===== src/rtl/vga_layer_renderer.sv =====
// Breakout pixel renderer: composites slider, ball, obstacle pads, a flashing destroyed
// brick and the brick grid. Geometry and brick state are snapshotted per frame; the pipeline has 2-cycle latency.
module vga_layer_renderer #(
  parameter int unsigned COLOR_W      = 10,
  parameter int unsigned COORD_W      = 10,
  parameter int unsigned TILE_SHIFT   = 5,
  parameter int unsigned GRID_COLS    = 20,
  parameter int unsigned GRID_ROWS    = 15,
  parameter int unsigned SLIDER_HW    = 50,
  parameter int unsigned SLIDER_HH    = 20,
  parameter int unsigned BALL_R       = 10,
  parameter int unsigned OBSA_X0      = 100,
  parameter int unsigned OBSA_Y0      = 280,
  parameter int unsigned OBSB_X0      = 500,
  parameter int unsigned OBSB_Y0      = 230,
  parameter int unsigned OBS_W        = 96,
  parameter int unsigned OBS_H        = 32,
  parameter int unsigned FLASH_FRAMES = 8
) (
  input  logic                           iVGA_CLK,
  input  logic                           iRST_n,
  input  logic [COORD_W-1:0]             iVGA_X,
  input  logic [COORD_W-1:0]             iVGA_Y,
  input  logic                           iHS,
  input  logic                           iVS,
  input  logic                           iBLANK_n,
  input  logic [COORD_W-1:0]             iSlider_x,
  input  logic [COORD_W-1:0]             iSlider_y,
  input  logic [COORD_W-1:0]             iBall_x,
  input  logic [COORD_W-1:0]             iBall_y,
  input  logic [GRID_COLS*GRID_ROWS-1:0] iState_flag,
  input  logic [1:0]                     iSlider_flag,
  output logic [COLOR_W-1:0]             oRed,
  output logic [COLOR_W-1:0]             oGreen,
  output logic [COLOR_W-1:0]             oBlue,
  output logic                           oHS,
  output logic                           oVS,
  output logic                           oBLANK_n
);

  localparam int unsigned SW     = COORD_W + 2;
  localparam int unsigned NBRICK = GRID_COLS * GRID_ROWS;
  localparam int unsigned IDX_W  = $clog2(NBRICK);
  localparam int unsigned TC_W   = COORD_W - TILE_SHIFT;
  localparam int unsigned CNT_W  = $clog2(FLASH_FRAMES + 1);

  localparam logic signed [SW-1:0] SLD_HW = SW'(SLIDER_HW);
  localparam logic signed [SW-1:0] SLD_HH = SW'(SLIDER_HH);
  localparam logic signed [SW-1:0] BALL_L = SW'(BALL_R);
  localparam logic [SW-1:0] A_X0 = SW'(OBSA_X0);
  localparam logic [SW-1:0] A_X1 = SW'(OBSA_X0 + OBS_W);
  localparam logic [SW-1:0] A_Y0 = SW'(OBSA_Y0);
  localparam logic [SW-1:0] A_Y1 = SW'(OBSA_Y0 + OBS_H);
  localparam logic [SW-1:0] B_X0 = SW'(OBSB_X0);
  localparam logic [SW-1:0] B_X1 = SW'(OBSB_X0 + OBS_W);
  localparam logic [SW-1:0] B_Y0 = SW'(OBSB_Y0);
  localparam logic [SW-1:0] B_Y1 = SW'(OBSB_Y0 + OBS_H);

  // Widened signed distance so a centre near 0 never wraps to the far screen edge.
  function automatic logic nearAxis(input logic [COORD_W-1:0] p, input logic [COORD_W-1:0] c,
                                    input logic signed [SW-1:0] lim);
    logic signed [SW-1:0] d;
    d = $signed(SW'(p)) - $signed(SW'(c));
    return (d <= lim) && (d >= -lim);
  endfunction

  function automatic logic inSpan(input logic [COORD_W-1:0] p, input logic [SW-1:0] lo,
                                  input logic [SW-1:0] hi);
    return (SW'(p) >= lo) && (SW'(p) <= hi);
  endfunction

  logic                 vsPrev;
  logic [COORD_W-1:0]   sliderX, sliderY, ballX, ballY;
  logic [1:0]           obsEn;
  logic [NBRICK-1:0]    stateSnap;
  logic [IDX_W-1:0]     flashIdx;
  logic [CNT_W-1:0]     flashCnt;

  logic                 hs1, vs1, blank1, interior1, outGrid1, sliderHit1, ballHit1, inA1, inB1;
  logic [IDX_W-1:0]     idx1;

  logic                 frameStart;
  logic [NBRICK-1:0]    cleared;
  logic [IDX_W-1:0]     clearIdx;
  logic [TC_W-1:0]      tileCol, tileRow;
  logic [COLOR_W-1:0]   pixR, pixG, pixB;

  // Lowest newly destroyed brick wins the flash.
  always_comb begin
    frameStart = !iVS && vsPrev;
    cleared    = stateSnap & ~iState_flag;
    clearIdx   = '0;
    for (int i = NBRICK - 1; i >= 0; i--) begin
      if (cleared[i]) clearIdx = IDX_W'(i);
    end
    tileCol = iVGA_X[COORD_W-1:TILE_SHIFT];
    tileRow = iVGA_Y[COORD_W-1:TILE_SHIFT];
  end

  always_comb begin
    pixR = '0;
    pixG = '0;
    pixB = '0;
    if (blank1) begin
      if (sliderHit1) begin
        pixG = COLOR_W'(8);
        pixB = COLOR_W'(8);
      end else if (ballHit1) begin
        pixR = COLOR_W'(12);
        pixG = COLOR_W'(12);
        pixB = COLOR_W'(12);
      end else if (inA1 || inB1) begin
        // Obstacle footprint masks the grid even while the pad is disabled.
        if ((inA1 && obsEn[0]) || (!inA1 && obsEn[1])) begin
          pixR = COLOR_W'(9);
          pixG = COLOR_W'(8);
          pixB = COLOR_W'(1);
        end
      end else if (!outGrid1 && interior1) begin
        if (idx1 == flashIdx && flashCnt != '0) begin
          pixR = '1;
          pixG = '1;
          pixB = '1;
        end else if (stateSnap[idx1]) begin
          pixR = COLOR_W'(15);
          pixB = COLOR_W'(7);
        end
      end
    end
  end

  always_ff @(posedge iVGA_CLK) begin
    if (!iRST_n) begin
      vsPrev     <= 1'b1;
      sliderX    <= '0;
      sliderY    <= '0;
      ballX      <= '0;
      ballY      <= '0;
      obsEn      <= '0;
      stateSnap  <= '0;
      flashIdx   <= '0;
      flashCnt   <= '0;
      hs1        <= 1'b1;
      vs1        <= 1'b1;
      blank1     <= 1'b0;
      interior1  <= 1'b0;
      outGrid1   <= 1'b0;
      sliderHit1 <= 1'b0;
      ballHit1   <= 1'b0;
      inA1       <= 1'b0;
      inB1       <= 1'b0;
      idx1       <= '0;
      oRed       <= '0;
      oGreen     <= '0;
      oBlue      <= '0;
      oHS        <= 1'b1;
      oVS        <= 1'b1;
      oBLANK_n   <= 1'b0;
    end else begin
      vsPrev <= iVS;
      if (frameStart) begin
        sliderX   <= iSlider_x;
        sliderY   <= iSlider_y;
        ballX     <= iBall_x;
        ballY     <= iBall_y;
        obsEn     <= iSlider_flag;
        stateSnap <= iState_flag;
        if (cleared != '0) begin
          flashIdx <= clearIdx;
          flashCnt <= CNT_W'(FLASH_FRAMES);
        end else if (flashCnt != '0) begin
          flashCnt <= flashCnt - CNT_W'(1);
        end
      end

      hs1        <= iHS;
      vs1        <= iVS;
      blank1     <= iBLANK_n;
      idx1       <= IDX_W'(32'(tileCol) + 32'(tileRow) * 32'(GRID_COLS));
      interior1  <= (iVGA_X[TILE_SHIFT-1:0] != '0) && (iVGA_Y[TILE_SHIFT-1:0] != '0);
      outGrid1   <= (32'(tileCol) >= GRID_COLS) || (32'(tileRow) >= GRID_ROWS);
      sliderHit1 <= nearAxis(iVGA_X, sliderX, SLD_HW) && nearAxis(iVGA_Y, sliderY, SLD_HH);
      ballHit1   <= nearAxis(iVGA_X, ballX, BALL_L) && nearAxis(iVGA_Y, ballY, BALL_L);
      inA1       <= inSpan(iVGA_X, A_X0, A_X1) && inSpan(iVGA_Y, A_Y0, A_Y1);
      inB1       <= inSpan(iVGA_X, B_X0, B_X1) && inSpan(iVGA_Y, B_Y0, B_Y1);

      oRed     <= pixR;
      oGreen   <= pixG;
      oBlue    <= pixB;
      oHS      <= hs1;
      oVS      <= vs1;
      oBLANK_n <= blank1;
    end
  end

endmodule

===== config.mk =====
export PLATFORM = asap7
export DESIGN_NAME = vga_layer_renderer
export DESIGN_NICKNAME = d
export VERILOG_FILES = /design/src/rtl/vga_layer_renderer.sv
export SDC_FILE = /design/constraint.sdc
export NUM_CORES = 1
export LEC_CHECK = 0
export ABC_AREA = 1
export BUFFER_PORTS_ARGS = -buffer_cell BUFx3_ASAP7_75t_R
export CAP_MARGIN = 5
export CORE_UTILIZATION = 45
export CORNER = BC
export DETAILED_ROUTE_END_ITERATION = 10
export PLACE_DENSITY = 0.66
export SYNTH_ARGS = -nofsm -noshare
export SYNTH_HDL_FRONTEND = slang
export SYNTH_SLANG_ARGS = --single-unit

===== constraint.sdc =====
# times in ps, capacitances in fF
create_clock -name iVGA_CLK -period 1421 [get_ports iVGA_CLK]
set_input_delay 71.05 -clock iVGA_CLK [delete_from_list [all_inputs] [get_ports iVGA_CLK]]
set_output_delay 71.05 -clock iVGA_CLK [all_outputs]
set_load 5 [all_outputs]

==> summary.json, run 1 <==
{
  "yosys": {
    "synthesis.nets": 3623,
    "synthesis.yosys.warnings": 1,
    "synth.lib_cells_used.distinct": 35,
    "synth.yosys.seq_area_share_pct": 29.1,
    "synthCells": 3239,
    "synth_area_um2": 386,
    "ys_ff_latch": 385,
    "syn_avg_cell_area_um2": 0.119
  },
  "clocking": {
    "htree_levels": 1,
    "numCtsBuffers": 23,
    "ctsHoldBuffers": 0,
    "cts.reportedPaths.clkPinSlew_ps": 21,
    "postCtsResizedCells": 0,
    "cts_setup_buffers": 0,
    "clkSinkCount": 385,
    "cts_tree": "built",
    "clk-insertion-delay-late_ps": 77,
    "clock-root-buffer": "BUFx8_ASAP7_75t_R",
    "cts_buffer_depth": 3
  },
  "die": {
    "initial_core_util_pct": 45.3,
    "rows": 108,
    "floorplan.die.width_um": 31.3,
    "boundaryPins": 400,
    "fp.dieArea_um2": 980,
    "overall_die_height_um": 31.3,
    "core_area_um2": 853
  },
  "outcome": {
    "outcome": "complete, but fails checks",
    "violated_checks": "slew limit, setup timing"
  },
  "timing": {
    "hold_viol_final": 0,
    "grt_setup_unrepaired": "true",
    "fin_crit_sh_pct": 107,
    "max_slew.worst_pin.slew_ps": 335,
    "finClkSkew_ps": 10.9,
    "setup-violations-final": 1,
    "max_slew_violation_count": 32,
    "slew_headroom_pct": -4.64,
    "fin_crit_ps": 1519,
    "final.setup.worst_slack_ps": -97.8,
    "accumulated_negative_setup_slack_ps": -97.8,
    "max_freq_mhz": 658
  },
  "setup_path": {
    "required_ps": 1479,
    "crit_path_max_incr_delay_ps": 41,
    "cp.arrival_ps": 1577,
    "regToRegStartpoint": "stateSnap[299]$_SDFFE_PN0P_",
    "startpoint_type": "flip-flop",
    "worst_setup_path_startpoint": "stateSnap[299]$_SDFFE_PN0P_",
    "path_max_fanout": 2,
    "criticalPathCategory": "reg2reg",
    "slowest_stage": "DFFHQNx1_ASAP7_75t_R",
    "flop_to_flop_setup_slack_ps": -98,
    "worstSetupEndpointType": "flip-flop"
  },
  "final_layout": {
    "stdcell_area_um2": 429,
    "final_common_cell": "OA21x2_ASAP7_75t_R",
    "mostFrequentLayoutCells": "OA21x2_ASAP7_75t_R (495), BUFx3_ASAP7_75t_R (440), DFFHQNx1_ASAP7_75t_R (383)",
    "drive_gt1_share_pct": 47.5,
    "fin_nets": 3888,
    "layout.area.seq_um2": 112,
    "multi_input_area_um2": 246,
    "fillCellCount": 4600,
    "share_of_the_core_filled_with_cells_pct": 50.2,
    "area_delta_synth_final_pct": 10.9,
    "num_antenna_cells": 0
  },
  "routing": {
    "m4_length_mm": 1.04,
    "detail_route.vias_per_cell": 7.71,
    "detailroute.via_count": 29216,
    "dr.pass1.iters": 4,
    "m3_length_mm": 4.60,
    "number_of_design_rule_violations_left_by_the_first_detailed_router_iteration": 619,
    "detail_route.drc_violations": 0,
    "postRouteAntennaNets": 0,
    "wirelength_m2_mm": 4.04,
    "finalWirelength_mm": 10.0,
    "detail_routed_net_length_per_standard_cell_um": 2.65
  },
  "placed_design": {
    "detailed_place_hpwl_mm": 7.28,
    "gp_congestion": 0.563,
    "placement.setup.worst_slack_ps": -136,
    "io_buffers": 399,
    "dpl-instance-area_um2": 419
  },
  "grt": {
    "globalRouteOverflowTotal": 0,
    "grt_first_pass_wirelength_mm": 14.9,
    "first_global_vias": 26724,
    "grtUsageTotal_pct": 12.0,
    "largest_net_degree_at_the_start_of_global_routing": 138
  },
  "worst_hold_path": {
    "hp-class": "in2reg",
    "min_from": "iBall_x[4]"
  },
  "pwr": {
    "power.density_nw_per_um2": 2900,
    "ir_worst_vdd_v": 0.00134,
    "power_leakage_nw": 293
  },
  "job": {
    "max_cap_viols": 0
  }
}
## metal layers
| metal | vias to the layer above | part of all wire [%] | global-route usage, % |
|---|---|---|---|
| M1 | 11422 | - | - |
| M2 | 15998 | 40 | 29.2 |
| M3 | 1523 | 46 | 23.3 |
| M4 | 273 | 10 | 3.93 |
| M5 | 0 | 3.5 | 2.31 |
| M6 | 0 | 0 | 0 |
| M7 | - | 0 | 0 |
## area by class of cell
class / count / area share [%]
inverter: 286 / 2.95
sequential: 385 / 26.2
clock inverter: 5 / 0.116
multi-input combinational: 2360 / 57.5
timing repair buffer: 448 / 9.29
clock buffer: 33 / 2.11
tap: 271 / 1.84
## path summary, 6_finish.rpt
path / end / cells after the start
worst max-delay path: flashIdx[0]$_SDFFE_PN0P_ / 153
worst min-delay path: ballX[4]$_SDFFE_PN0P_ / 2
worst min register to register: oHS$_SDFF_PN1_ / 1
worst max register to register: flashIdx[0]$_SDFFE_PN0P_ / 153
## worst max-delay path, delay by kind of cell (launching register included)
kind	cells	cell delay [ps]
AOI/OAI and AO/OA	150	1421
DFF	1	41
and+or+nand+nor	2	16
buffers and inverters	1	10
## stage by stage
step                hold slack (ps)  cells  total power, W
floorplan                      30.4   3239        0.000830
global placement               30.6   3749        0.000910
detailed placement             30.7   3749        0.000911
CTS                            1.69   3787         0.00124
global route                   1.35   3788         0.00128
finish                         6.68   3788         0.00124
## registers in the layout (all words and copies together), names as in the netlist, 2 cells and up
register and cells:
ballX 10, ballY 10, flashCnt 4, flashIdx 9
idx1 9, oGreen 3, oRed 5, obsEn 2
sliderX 10, sliderY 10, stateSnap 300
## logic make-up (layout without fill, tap and decap cells)
group | count (synthesis) | in the layout | synth area share (%)
flip-flops | 385 | 385 | 29.1
AND/OR/NAND/NOR | 1020 | 1020 | 25.9
AO/OA/AOI/OAI | 1268 | 1268 | 34.7
buffers and inverters | 494 | 772 | 7.19
XOR/XNOR | 55 | 55 | 2.28
adder cells (fa/ha/maj) | 17 | 17 | 0.898
## power by group
part | internal [W] | leakage (nW) | switching [W]
registers | 0.000444 | 62.0 | 0.0000324
clock network | 0.000182 | 9.36 | 0.000158
logic | 0.000228 | 222 | 0.000197
total | 0.000853 | 293 | 0.000388
## cells in the mapped netlist, drive strengths merged
| library cell | count | area share (%) |
|---|---|---|
| NAND2 | 301 | 6.8 |
| OAI22 | 2 | 0.075 |
| OAI21 | 154 | 4.7 |
| AND3 | 80 | 1.8 |
| INV | 286 | 3.2 |
| AOI221 | 3 | 0.16 |
| OA211 | 204 | 6.2 |
| OR4 | 9 | 0.24 |
| OA21 | 495 | 13 |
| FA | 17 | 0.90 |
| AOI21 | 133 | 4.0 |
| OR2 | 194 | 5.5 |
| XOR2 | 47 | 2.0 |
| AND2 | 128 | 2.9 |
| AO21 | 252 | 5.7 |
| XNOR2 | 8 | 0.33 |
| AOI22 | 3 | 0.11 |
| OR5 | 4 | 0.12 |
| AO32 | 9 | 0.27 |
| DFFHQN | 385 | 29 |
| OA22 | 1 | 0.038 |
| NOR2 | 268 | 7.5 |
| AND5 | 9 | 0.27 |
| AO221 | 10 | 0.38 |
| OR3 | 22 | 0.50 |
| AND4 | 3 | 0.079 |
| AO22 | 2 | 0.068 |
| NOR3 | 2 | 0.083 |
| BUF | 208 | 3.9 |
No activity file was read; power rests on OpenSTA's default activity.
==> run 2, diff against run 1 <==
--- a/config.mk
+++ b/config.mk
@@ -8,10 +8,11 @@
 export ABC_AREA = 1
 export BUFFER_PORTS_ARGS = -buffer_cell BUFx3_ASAP7_75t_R
 export CAP_MARGIN = 5
-export CORE_UTILIZATION = 45
+export CORE_UTILIZATION = 40
 export CORNER = BC
 export DETAILED_ROUTE_END_ITERATION = 10
-export PLACE_DENSITY = 0.66
+export GPL_TIMING_DRIVEN = 0
+export PLACE_DENSITY = 0.6
 export SYNTH_ARGS = -nofsm -noshare
 export SYNTH_HDL_FRONTEND = slang
 export SYNTH_SLANG_ARGS = --single-unit
==> run 2 against run 1 <==
Effect of this change: largest power group unchanged; hold slack got worse by 1.3 ps; final area rose by 2.8%; the flow finishes with violations (setup timing); first-iteration DRC count fell by 23%; sequential cell count did not move; non-clock buffer count rose by 158; largest cell class unchanged.
==> summary.json, run 2 (synthesized netlist as in run 1, its figures left out) <==
{
  "outcome": {
    "outcome": {"value": "complete, but fails checks", "change": "unchanged"},
    "violated_checks": {"value": "setup timing", "change": "was slew limit, setup timing"}
  },
  "clocking": {
    "clk-insertion-delay-late": {"value": 77, "unit": "ps", "change": "about the same"},
    "clock-root-buffer": {"value": "BUFx8_ASAP7_75t_R", "change": "unchanged"},
    "clkSinkCount": {"value": 385, "change": "unchanged"},
    "cts_tree": {"value": "built", "change": "unchanged"},
    "cts_buffer_depth": {"value": 3, "change": "unchanged"},
    "cts.reportedPaths.clkPinSlew": {"value": 18, "unit": "ps", "change": "was 21 ps"},
    "numCtsBuffers": {"value": 24, "change": "was 23"},
    "postCtsResizedCells": {"value": 0, "change": "unchanged"},
    "htree_levels": {"value": 1, "change": "unchanged"}
  },
  "grt": {
    "grt_first_pass_wirelength": {"value": 17.5, "unit": "mm", "change": "was 14.9 mm"},
    "largest_net_degree_at_the_start_of_global_routing": {"value": 24, "change": "was 138"},
    "globalRouteOverflowTotal": {"value": 0, "change": "unchanged"},
    "grtUsageTotal": {"value": 13.2, "unit": "%", "change": "was 12.0%"},
    "first_global_vias": {"value": 27919, "change": "was 26724"}
  },
  "pwr": {
    "power.density": {"value": 2910, "unit": "nW/µm²", "change": "was 2900 nW/µm²"},
    "ir_worst_vdd": {"value": 0.00136, "unit": "V", "change": "was 0.00134 V"},
    "seqPwrFrac": {"value": 37.1, "unit": "%", "change": "was 38.3%"},
    "clockPowerShare": {"value": 28.7, "unit": "%", "change": "was 27.4%"},
    "post-layout-total-power": {"value": 0.00128, "unit": "W", "change": "was 0.00124 W"},
    "switching_power_share_of_the_total": {"value": 32.1, "unit": "%", "change": "was 31.2%"},
    "internal_dissipation": {"value": 0.000868, "unit": "W", "change": "was 0.000853 W"},
    "combPwrFrac": {"value": 34.2, "unit": "%", "change": "about the same"},
    "p_sw": {"value": 0.000411, "unit": "W", "change": "was 0.000388 W"},
    "power_leakage": {"value": 299, "unit": "nW", "change": "was 293 nW"}
  },
  "die": {
    "initial_core_util": {"value": 40.5, "unit": "%", "change": "was 45.3%"},
    "boundaryPins": {"value": 400, "change": "unchanged"},
    "floorplan.die.width": {"value": 33.1, "unit": "µm", "change": "was 31.3 µm"},
    "core_area": {"value": 954, "unit": "µm²", "change": "was 853 µm²"},
    "fp.dieArea": {"value": 1090, "unit": "µm²", "change": "was 980 µm²"},
    "overall_die_height": {"value": 33.1, "unit": "µm", "change": "was 31.3 µm"},
    "rows": {"value": 114, "change": "was 108"}
  },
  "final_layout": {
    "layout.area.seq": {"value": 112, "unit": "µm²", "change": "about the same"},
    "largest_register_ff_count": {"value": 300, "change": "unchanged"},
    "largest-register": {"value": "stateSnap", "change": "unchanged"},
    "mostFrequentLayoutCells": {"value": "OA21x2_ASAP7_75t_R (495), BUFx3_ASAP7_75t_R (397), DFFHQNx1_ASAP7_75t_R (385)", "change": "was OA21x2_ASAP7_75t_R (495), BUFx3_ASAP7_75t_R (440), DFFHQNx1_ASAP7_75t_R (383)"},
    "area_delta_synth_final": {"value": 14.0, "unit": "%", "change": "was 10.9%"},
    "final_common_cell": {"value": "OA21x2_ASAP7_75t_R", "change": "unchanged"},
    "drive_gt1_share": {"value": 49.6, "unit": "%", "change": "was 47.5%"},
    "num_antenna_cells": {"value": 0, "change": "unchanged"},
    "fin_nets": {"value": 4047, "change": "was 3888"},
    "share_of_the_core_filled_with_cells": {"value": 46.2, "unit": "%", "change": "was 50.2%"},
    "fillCellCount": {"value": 5356, "change": "was 4600"},
    "layoutNonFillerInstCount": {"value": 3967, "change": "was 3788"},
    "multi_input_area": {"value": 246, "unit": "µm²", "change": "about the same"}
  },
  "routing": {
    "finalWirelength": {"value": 12.5, "unit": "mm", "change": "was 10.0 mm"},
    "detail_routed_net_length_per_standard_cell": {"value": 3.14, "unit": "µm", "change": "was 2.65 µm"},
    "detailroute.via_count": {"value": 31223, "change": "was 29216"},
    "dr.pass1.iters": {"value": 4, "change": "unchanged"},
    "postRouteAntennaNets": {"value": 0, "change": "unchanged"},
    "detail_route.drc_violations": {"value": 0, "change": "unchanged"},
    "detail_route.vias_per_cell": {"value": 7.87, "change": "was 7.71"},
    "number_of_design_rule_violations_left_by_the_first_detailed_router_iteration": {"value": 477, "change": "was 619"}
  },
  "setup_path": {
    "cp.arrival": {"value": 1607, "unit": "ps", "change": "was 1577 ps"},
    "slowest_stage": {"value": "DFFHQNx1_ASAP7_75t_R", "change": "unchanged"},
    "path_max_fanout": {"value": 2, "change": "unchanged"},
    "crit_path_max_incr_delay": {"value": 46, "unit": "ps", "change": "was 41 ps"},
    "startpoint_type": {"value": "flip-flop", "change": "unchanged"},
    "worstSetupEndpointType": {"value": "flip-flop", "change": "unchanged"},
    "criticalPathCategory": {"value": "reg2reg", "change": "unchanged"},
    "required": {"value": 1486, "unit": "ps", "change": "was 1479 ps"}
  },
  "timing": {
    "max_freq": {"value": 649, "unit": "MHz", "change": "was 658 MHz"},
    "grt_setup_unrepaired": {"value": "true", "change": "unchanged"},
    "accumulated_negative_setup_slack": {"value": -121, "unit": "ps", "change": "was -97.8 ps"},
    "slew_headroom": {"value": 72.6, "unit": "%", "change": "was -4.64%"},
    "setup-violations-final": {"value": 1, "change": "unchanged"},
    "fin_worst_hold_slack": {"value": 5.41, "unit": "ps", "change": "was 6.68 ps"},
    "final.setup.worst_slack": {"value": -121, "unit": "ps", "change": "was -97.8 ps"},
    "max_slew.worst_pin.slew": {"value": 87.7, "unit": "ps", "change": "was 335 ps"},
    "fin_crit": {"value": 1542, "unit": "ps", "change": "was 1519 ps"},
    "max_slew_violation_count": {"value": 0, "change": "was 32"},
    "finClkSkew": {"value": 10.4, "unit": "ps", "change": "was 10.9 ps"},
    "hold_viol_final": {"value": 0, "change": "unchanged"},
    "fin_crit_sh": {"value": 108, "unit": "%", "change": "was 107%"}
  },
  "placed_design": {
    "io_buffers": {"value": 391, "change": "was 399"},
    "numPlacedInstances": {"value": 3916, "change": "was 3749"},
    "gp_congestion": {"value": 0.614, "change": "was 0.563"},
    "detailed_place_hpwl": {"value": 9.88, "unit": "mm", "change": "was 7.28 mm"}
  },
  "worst_hold_path": {
    "hp-class": {"value": "in2reg", "change": "unchanged"}
  },
  "job": {
    "max_cap_viols": {"value": 0, "change": "unchanged"}
  }
}
-- run 2: changes by cell type in the layout (fill, tap and decap cells not counted), sizes merged --
cell	change
CKINVDC	+1
BUF	+163
-- run 2: path summary, 6_finish.rpt --
| kind | from | slack (ps) | to | cells past startpoint |
|---|---|---|---|---|
| setup / recovery | stateSnap[298]$_SDFFE_PN0P_ | -121 | flashIdx[0]$_SDFFE_PN0P_ | 152 |
| hold / removal | iBall_y[2] | 5 | ballY[2]$_SDFFE_PN0P_ | 2 |
| setup reg to reg | stateSnap[298]$_SDFFE_PN0P_ | -121 | flashIdx[0]$_SDFFE_PN0P_ | 152 |
| hold reg to reg | hs1$_SDFF_PN1_ | 31 | oHS$_SDFF_PN1_ | 1 |
-- run 2: power by group through the flow --
| stage | Clock [W] | Combinational [W] | Sequential, W |
|---|---|---|---|
| 6_report | 0.000367 | 0.000438 | 0.000475 |
| 5_1_grt | 0.000381 | 0.000454 | 0.000476 |
| 4_1_cts | 0.000370 | 0.000436 | 0.000475 |
| 3_5_place_dp | 0 | 0.000434 | 0.000487 |
| 3_3_place_gp | 0 | 0.000433 | 0.000487 |
| 2_1_floorplan | 0 | 0.000346 | 0.000484 |
-- run 2: area by class of cell --
type / count / area share, %
well taps: 286 / 1.89
multi-input cells: 2360 / 55.9
clock buffers: 38 / 2.27
plain buffers: 208 / 3.46
repair buffers: 398 / 7.90
flip-flops and latches: 385 / 25.5
inverters: 286 / 2.85
clock inverters: 6 / 0.215
-- run 2: per-stage QoR --
stage / worst slack (ps) / cell area [µm²]
floorplan: -51.8 / 386
global placement: -162 / 429
detailed placement: -162 / 429
CTS: -117 / 440
global route: -201 / 440
finish: -121 / 440
-- run 2: routing by layer --
| metal | global-route usage (%) | routed length, µm | share of wire [%] |
|---|---|---|---|
| M5 | 3.13 | 476 | 3.8 |
| M4 | 4.76 | 1300 | 10 |
| M2 | 30.7 | 4960 | 40 |
| M6 | 0.123 | 15 | 0.12 |
| M7 | 0 | 0 | 0 |
| M3 | 25.7 | 5720 | 46 |
-- run 2: what timing repair did --
item                                   4_1_cts  5_1_grt
hold buffers                                 2        0
setup endpoints to repair                    1        1
setup buffers                                5        0
endpoints found under the hold margin        2        0
-- run 2: critical path: cells and delay by family, from the launching register on --
| kind | cells | cell delay [ps] |
|---|---|---|
| AO/OA/AOI/OAI | 150 | 1448 |
| flip-flops | 1 | 46 |
| AND/OR/NAND/NOR | 2 | 19 |
==> run 3, diff against run 2 <==
--- a/config.mk
+++ b/config.mk
@@ -5,11 +5,12 @@
 export SDC_FILE = /design/constraint.sdc
 export NUM_CORES = 1
 export LEC_CHECK = 0
-export ABC_AREA = 1
+export ABC_AREA = 0
 export BUFFER_PORTS_ARGS = -buffer_cell BUFx3_ASAP7_75t_R
 export CAP_MARGIN = 5
 export CORE_UTILIZATION = 40
 export CORNER = BC
+export CTS_CLUSTER_DIAMETER = 5
 export DETAILED_ROUTE_END_ITERATION = 10
 export GPL_TIMING_DRIVEN = 0
 export PLACE_DENSITY = 0.6
==> run 3 against run 2 <==
Effect of this change: the run now ends clean; clock skew is 1.5 ps lower; highest routed layer is now M7; critical endpoint is now flashIdx[1]$_SDFFE_PN0P_; maximum frequency is 9.8% higher; cell count is 1.2% higher; combinational power is 4% lower; final area is 4.2% higher; total power is 41% higher.
==> summary.json, run 3 <==
{
  "routing": {
    "detail_route.vias_per_cell": {"value": 8.62, "change": "was 7.87"},
    "dr.pass1.iters": {"value": 5, "change": "was 4"},
    "detail_route.drc_violations": {"value": 0, "change": "unchanged"},
    "detail_routed_net_length_per_standard_cell": {"value": 3.40, "unit": "µm", "change": "was 3.14 µm"},
    "number_of_design_rule_violations_left_by_the_first_detailed_router_iteration": {"value": 975, "change": "was 477"},
    "postRouteAntennaNets": {"value": 0, "change": "unchanged"},
    "detailroute.via_count": {"value": 34586, "change": "was 31223"},
    "finalWirelength": {"value": 13.6, "unit": "mm", "change": "was 12.5 mm"}
  },
  "placed_design": {
    "detailed_place_hpwl": {"value": 10.4, "unit": "mm", "change": "was 9.88 mm"},
    "gp_congestion": {"value": 0.627, "change": "was 0.614"},
    "io_buffers": {"value": 392, "change": "was 391"},
    "placement.setup.worst_slack": {"value": 1.46, "unit": "ps", "change": "was -162 ps"}
  },
  "die": {
    "floorplan.die.width": {"value": 32.8, "unit": "µm", "change": "was 33.1 µm"},
    "overall_die_height": {"value": 32.8, "unit": "µm", "change": "was 33.1 µm"},
    "fp.dieArea": {"value": 1080, "unit": "µm²", "change": "was 1090 µm²"},
    "boundaryPins": {"value": 400, "change": "unchanged"},
    "rows": {"value": 113, "change": "was 114"},
    "initial_core_util": {"value": 40.5, "unit": "%", "change": "about the same"},
    "core_area": {"value": 939, "unit": "µm²", "change": "was 954 µm²"}
  },
  "outcome": {
    "outcome": {"value": "finished, final reports clean", "change": "was complete, but fails checks"}
  },
  "timing": {
    "max_freq": {"value": 712, "unit": "MHz", "change": "was 649 MHz"},
    "grt_setup_unrepaired": {"value": "false", "change": "was true"},
    "hold_viol_final": {"value": 0, "change": "unchanged"},
    "slew_headroom": {"value": 71.9, "unit": "%", "change": "was 72.6%"},
    "accumulated_negative_setup_slack": {"value": 0, "unit": "ps", "change": "was -121 ps"},
    "max_slew_violation_count": {"value": 0, "change": "unchanged"},
    "finClkSkew": {"value": 8.83, "unit": "ps", "change": "was 10.4 ps"},
    "setup-violations-final": {"value": 0, "change": "was 1"},
    "fin_crit": {"value": 1404, "unit": "ps", "change": "was 1542 ps"},
    "fin_crit_sh": {"value": 98.8, "unit": "%", "change": "was 108%"},
    "final.setup.worst_slack": {"value": 17.0, "unit": "ps", "change": "was -121 ps"},
    "max_slew.worst_pin.slew": {"value": 90.0, "unit": "ps", "change": "was 87.7 ps"}
  },
  "pwr": {
    "post-layout-total-power": {"value": 0.00181, "unit": "W", "change": "was 0.00128 W"},
    "power_leakage": {"value": 313, "unit": "nW", "change": "was 299 nW"},
    "power.density": {"value": 3940, "unit": "nW/µm²", "change": "was 2910 nW/µm²"},
    "ir_worst_vdd": {"value": 0.00140, "unit": "V", "change": "was 0.00136 V"}
  },
  "clocking": {
    "clkSinkCount": {"value": 385, "change": "unchanged"},
    "cts_tree": {"value": "built", "change": "unchanged"},
    "cts.reportedPaths.clkPinSlew": {"value": 10, "unit": "ps", "change": "was 18 ps"},
    "cts_buffer_depth": {"value": 3, "change": "unchanged"},
    "cts_setup_buffers": {"value": 0, "change": "was 5"},
    "clock-root-buffer": {"value": "BUFx8_ASAP7_75t_R", "change": "unchanged"},
    "htree_levels": {"value": 3, "change": "was 1"},
    "numCtsBuffers": {"value": 78, "change": "was 24"},
    "clk-insertion-delay-late": {"value": 79, "unit": "ps", "change": "was 77 ps"}
  },
  "final_layout": {
    "layout.area.seq": {"value": 112, "unit": "µm²", "change": "about the same"},
    "fillCellCount": {"value": 5192, "change": "was 5356"},
    "final_common_cell": {"value": "OA211x2_ASAP7_75t_R", "change": "was OA21x2_ASAP7_75t_R"},
    "largest-register": {"value": "stateSnap", "change": "unchanged"},
    "fin_nets": {"value": 4054, "change": "was 4047"},
    "share_of_the_core_filled_with_cells": {"value": 48.8, "unit": "%", "change": "was 46.2%"},
    "multi_input_area": {"value": 236, "unit": "µm²", "change": "was 246 µm²"},
    "drive_gt1_share": {"value": 48.8, "unit": "%", "change": "was 49.6%"},
    "mostFrequentLayoutCells": {"value": "OA211x2_ASAP7_75t_R (545), BUFx3_ASAP7_75t_R (392), DFFHQNx1_ASAP7_75t_R (384)", "change": "was OA21x2_ASAP7_75t_R (495), BUFx3_ASAP7_75t_R (397), DFFHQNx1_ASAP7_75t_R (385)"},
    "area_delta_synth_final": {"value": 20.6, "unit": "%", "change": "was 14.0%"},
    "largest_register_ff_count": {"value": 300, "change": "unchanged"},
    "num_antenna_cells": {"value": 0, "change": "unchanged"}
  },
  "grt": {
    "first_global_vias": {"value": 29921, "change": "was 27919"},
    "grt_first_pass_wirelength": {"value": 18.9, "unit": "mm", "change": "was 17.5 mm"},
    "grtUsageTotal": {"value": 14.6, "unit": "%", "change": "was 13.2%"},
    "globalRouteOverflowTotal": {"value": 0, "change": "unchanged"},
    "largest_net_degree_at_the_start_of_global_routing": {"value": 19, "change": "was 24"}
  },
  "setup_path": {
    "slowest_stage": {"value": "DFFHQNx1_ASAP7_75t_R", "change": "unchanged"},
    "cp.arrival": {"value": 1471, "unit": "ps", "change": "was 1607 ps"},
    "startpoint_type": {"value": "flip-flop", "change": "unchanged"},
    "crit_path_max_incr_delay": {"value": 51, "unit": "ps", "change": "was 46 ps"},
    "worst_path_most_repeated_cell": "OA222x2_ASAP7_75t_R",
    "path_max_fanout": {"value": 4, "change": "was 2"},
    "required": {"value": 1488, "unit": "ps", "change": "was 1486 ps"},
    "criticalPathCategory": {"value": "reg2reg", "change": "unchanged"},
    "worstSetupEndpointType": {"value": "flip-flop", "change": "unchanged"}
  },
  "yosys": {
    "synth_largest_type_area_fraction": {"value": 29.5, "unit": "%", "change": "was 29.1%"},
    "synth.yosys.seq_area_share": {"value": 29.5, "unit": "%", "change": "was 29.1%"},
    "synth.lib_cells_used.distinct": {"value": 35, "change": "unchanged"},
    "synthesis.yosys.warnings": {"value": 1, "change": "unchanged"},
    "synth_area": {"value": 380, "unit": "µm²", "change": "was 386 µm²"},
    "ys_ff_latch": {"value": 385, "change": "unchanged"},
    "synth.top_cells.by_area": {"value": "DFFHQNx1_ASAP7_75t_R (30%), OA211x2_ASAP7_75t_R (17%), NAND2x1_ASAP7_75t_R (8.8%)", "change": "was DFFHQNx1_ASAP7_75t_R (29%), OA21x2_ASAP7_75t_R (13%), NAND2x1_ASAP7_75t_R (6.8%)"},
    "netlist.top_cell.by_area": {"value": "DFFHQNx1_ASAP7_75t_R", "change": "unchanged"},
    "async_flop_share": {"value": 0, "unit": "%", "change": "unchanged"},
    "ys.flop_type": {"value": "DFFHQNx1_ASAP7_75t_R", "change": "unchanged"},
    "synthCells": {"value": 3196, "change": "was 3239"},
    "synthesis.nets": {"value": 3580, "change": "was 3623"},
    "syn_avg_cell_area": {"value": 0.119, "unit": "µm²", "change": "about the same"},
    "post_synth_most_frequent_cells": {"value": "OA211x2_ASAP7_75t_R (545), DFFHQNx1_ASAP7_75t_R (385), NAND2x1_ASAP7_75t_R (381)", "change": "was OA21x2_ASAP7_75t_R (495), DFFHQNx1_ASAP7_75t_R (385), NAND2x1_ASAP7_75t_R (301)"},
    "post-synth-top-count-cell": {"value": "OA211x2_ASAP7_75t_R", "change": "was OA21x2_ASAP7_75t_R"}
  },
  "worst_hold_path": {
    "hp-class": {"value": "in2reg", "change": "unchanged"}
  },
  "job": {
    "max_cap_viols": {"value": 0, "change": "unchanged"}
  }
}
[run 3: cell types whose count changed in the layout (fill, tap and decap cells not counted), sizes merged, moves of 64 or more]
cell   change
BUF       +96
AOI21    -123
OR2       -80
AO21     -135
INV       +80
OR3      +238
OA211    +341
OA21     -385
OAI21     -94
AND4      +64
NOR2     -170
NAND2     +80
AND2      -70
[run 3: area by class of cell]
class,instances,share of cell area (%)
plain buffers,234,3.72
clock buffers,112,6.79
clock inverters,29,0.970
inverters,349,3.33
multi-input cells,2228,51.4
flip-flops and latches,385,24.5
well taps,283,1.80
repair buffers,394,7.51
[run 3: logic make-up (layout without fill, tap and decap cells)]
family                   count (synthesis)  after routing  share of synthesized area, %
AO/OA/AOI/OAI                         1004           1004                          31.0
XOR/XNOR                                63             63                          2.66
adder cells (fa/ha/maj)                 59             59                          2.36
buffers and inverters                  583           1118                          8.50
flip-flops                             385            385                          29.5
AND/OR/NAND/NOR                       1102           1102                          26.0
[run 3: power breakdown]
group          total, W  internal, W  switching [W]
sequential     0.000485     0.000448      0.0000371
clock          0.000902     0.000629       0.000273
combinational  0.000420     0.000226       0.000194
[run 3: what timing repair did]
item                                    4_1_cts  5_1_grt
endpoints found under the hold margin         2        0
endpoints found under the setup margin        0        1
gates resized for setup                       0        1
hold buffers                                  2        0
[run 3: final timing paths]
path | startpoint | end | slack, ps | cells after the start
max | stateSnap[298]$_SDFFE_PN0P_ | flashIdx[1]$_SDFFE_PN0P_ | 17 | 60
min reg2reg | hs1$_SDFF_PN1_ | oHS$_SDFF_PN1_ | 32 | 1
max reg2reg | stateSnap[298]$_SDFFE_PN0P_ | flashIdx[1]$_SDFFE_PN0P_ | 17 | 60
min | iBall_x[9] | ballX[9]$_SDFFE_PN0P_ | 11 | 2
[run 3: stage by stage]
step / cell area, µm² / hold slack, ps / std cells
6_report: 459 / 11.2 / 4014
5_1_grt: 459 / 5.57 / 4014
4_1_cts: 459 / 3.46 / 4014
3_5_place_dp: 423 / 31.3 / 3871
3_3_place_gp: 423 / 31.8 / 3871
2_1_floorplan: 380 / 30.4 / 3196
[run 3: layer usage]
layer	track usage (%)	wire length (µm)
M7	0.0981	10
M3	27.9	6200
M6	0	0
M2	32.9	4960
M5	5.54	795
M4	5.32	1670
[run 3: critical path: cells and delay by family, from the launching register on]
| kind | cells | cell delay [ps] |
|---|---|---|
| flops | 1 | 51 |
| compound gates | 57 | 1276 |
| simple gates | 3 | 55 |
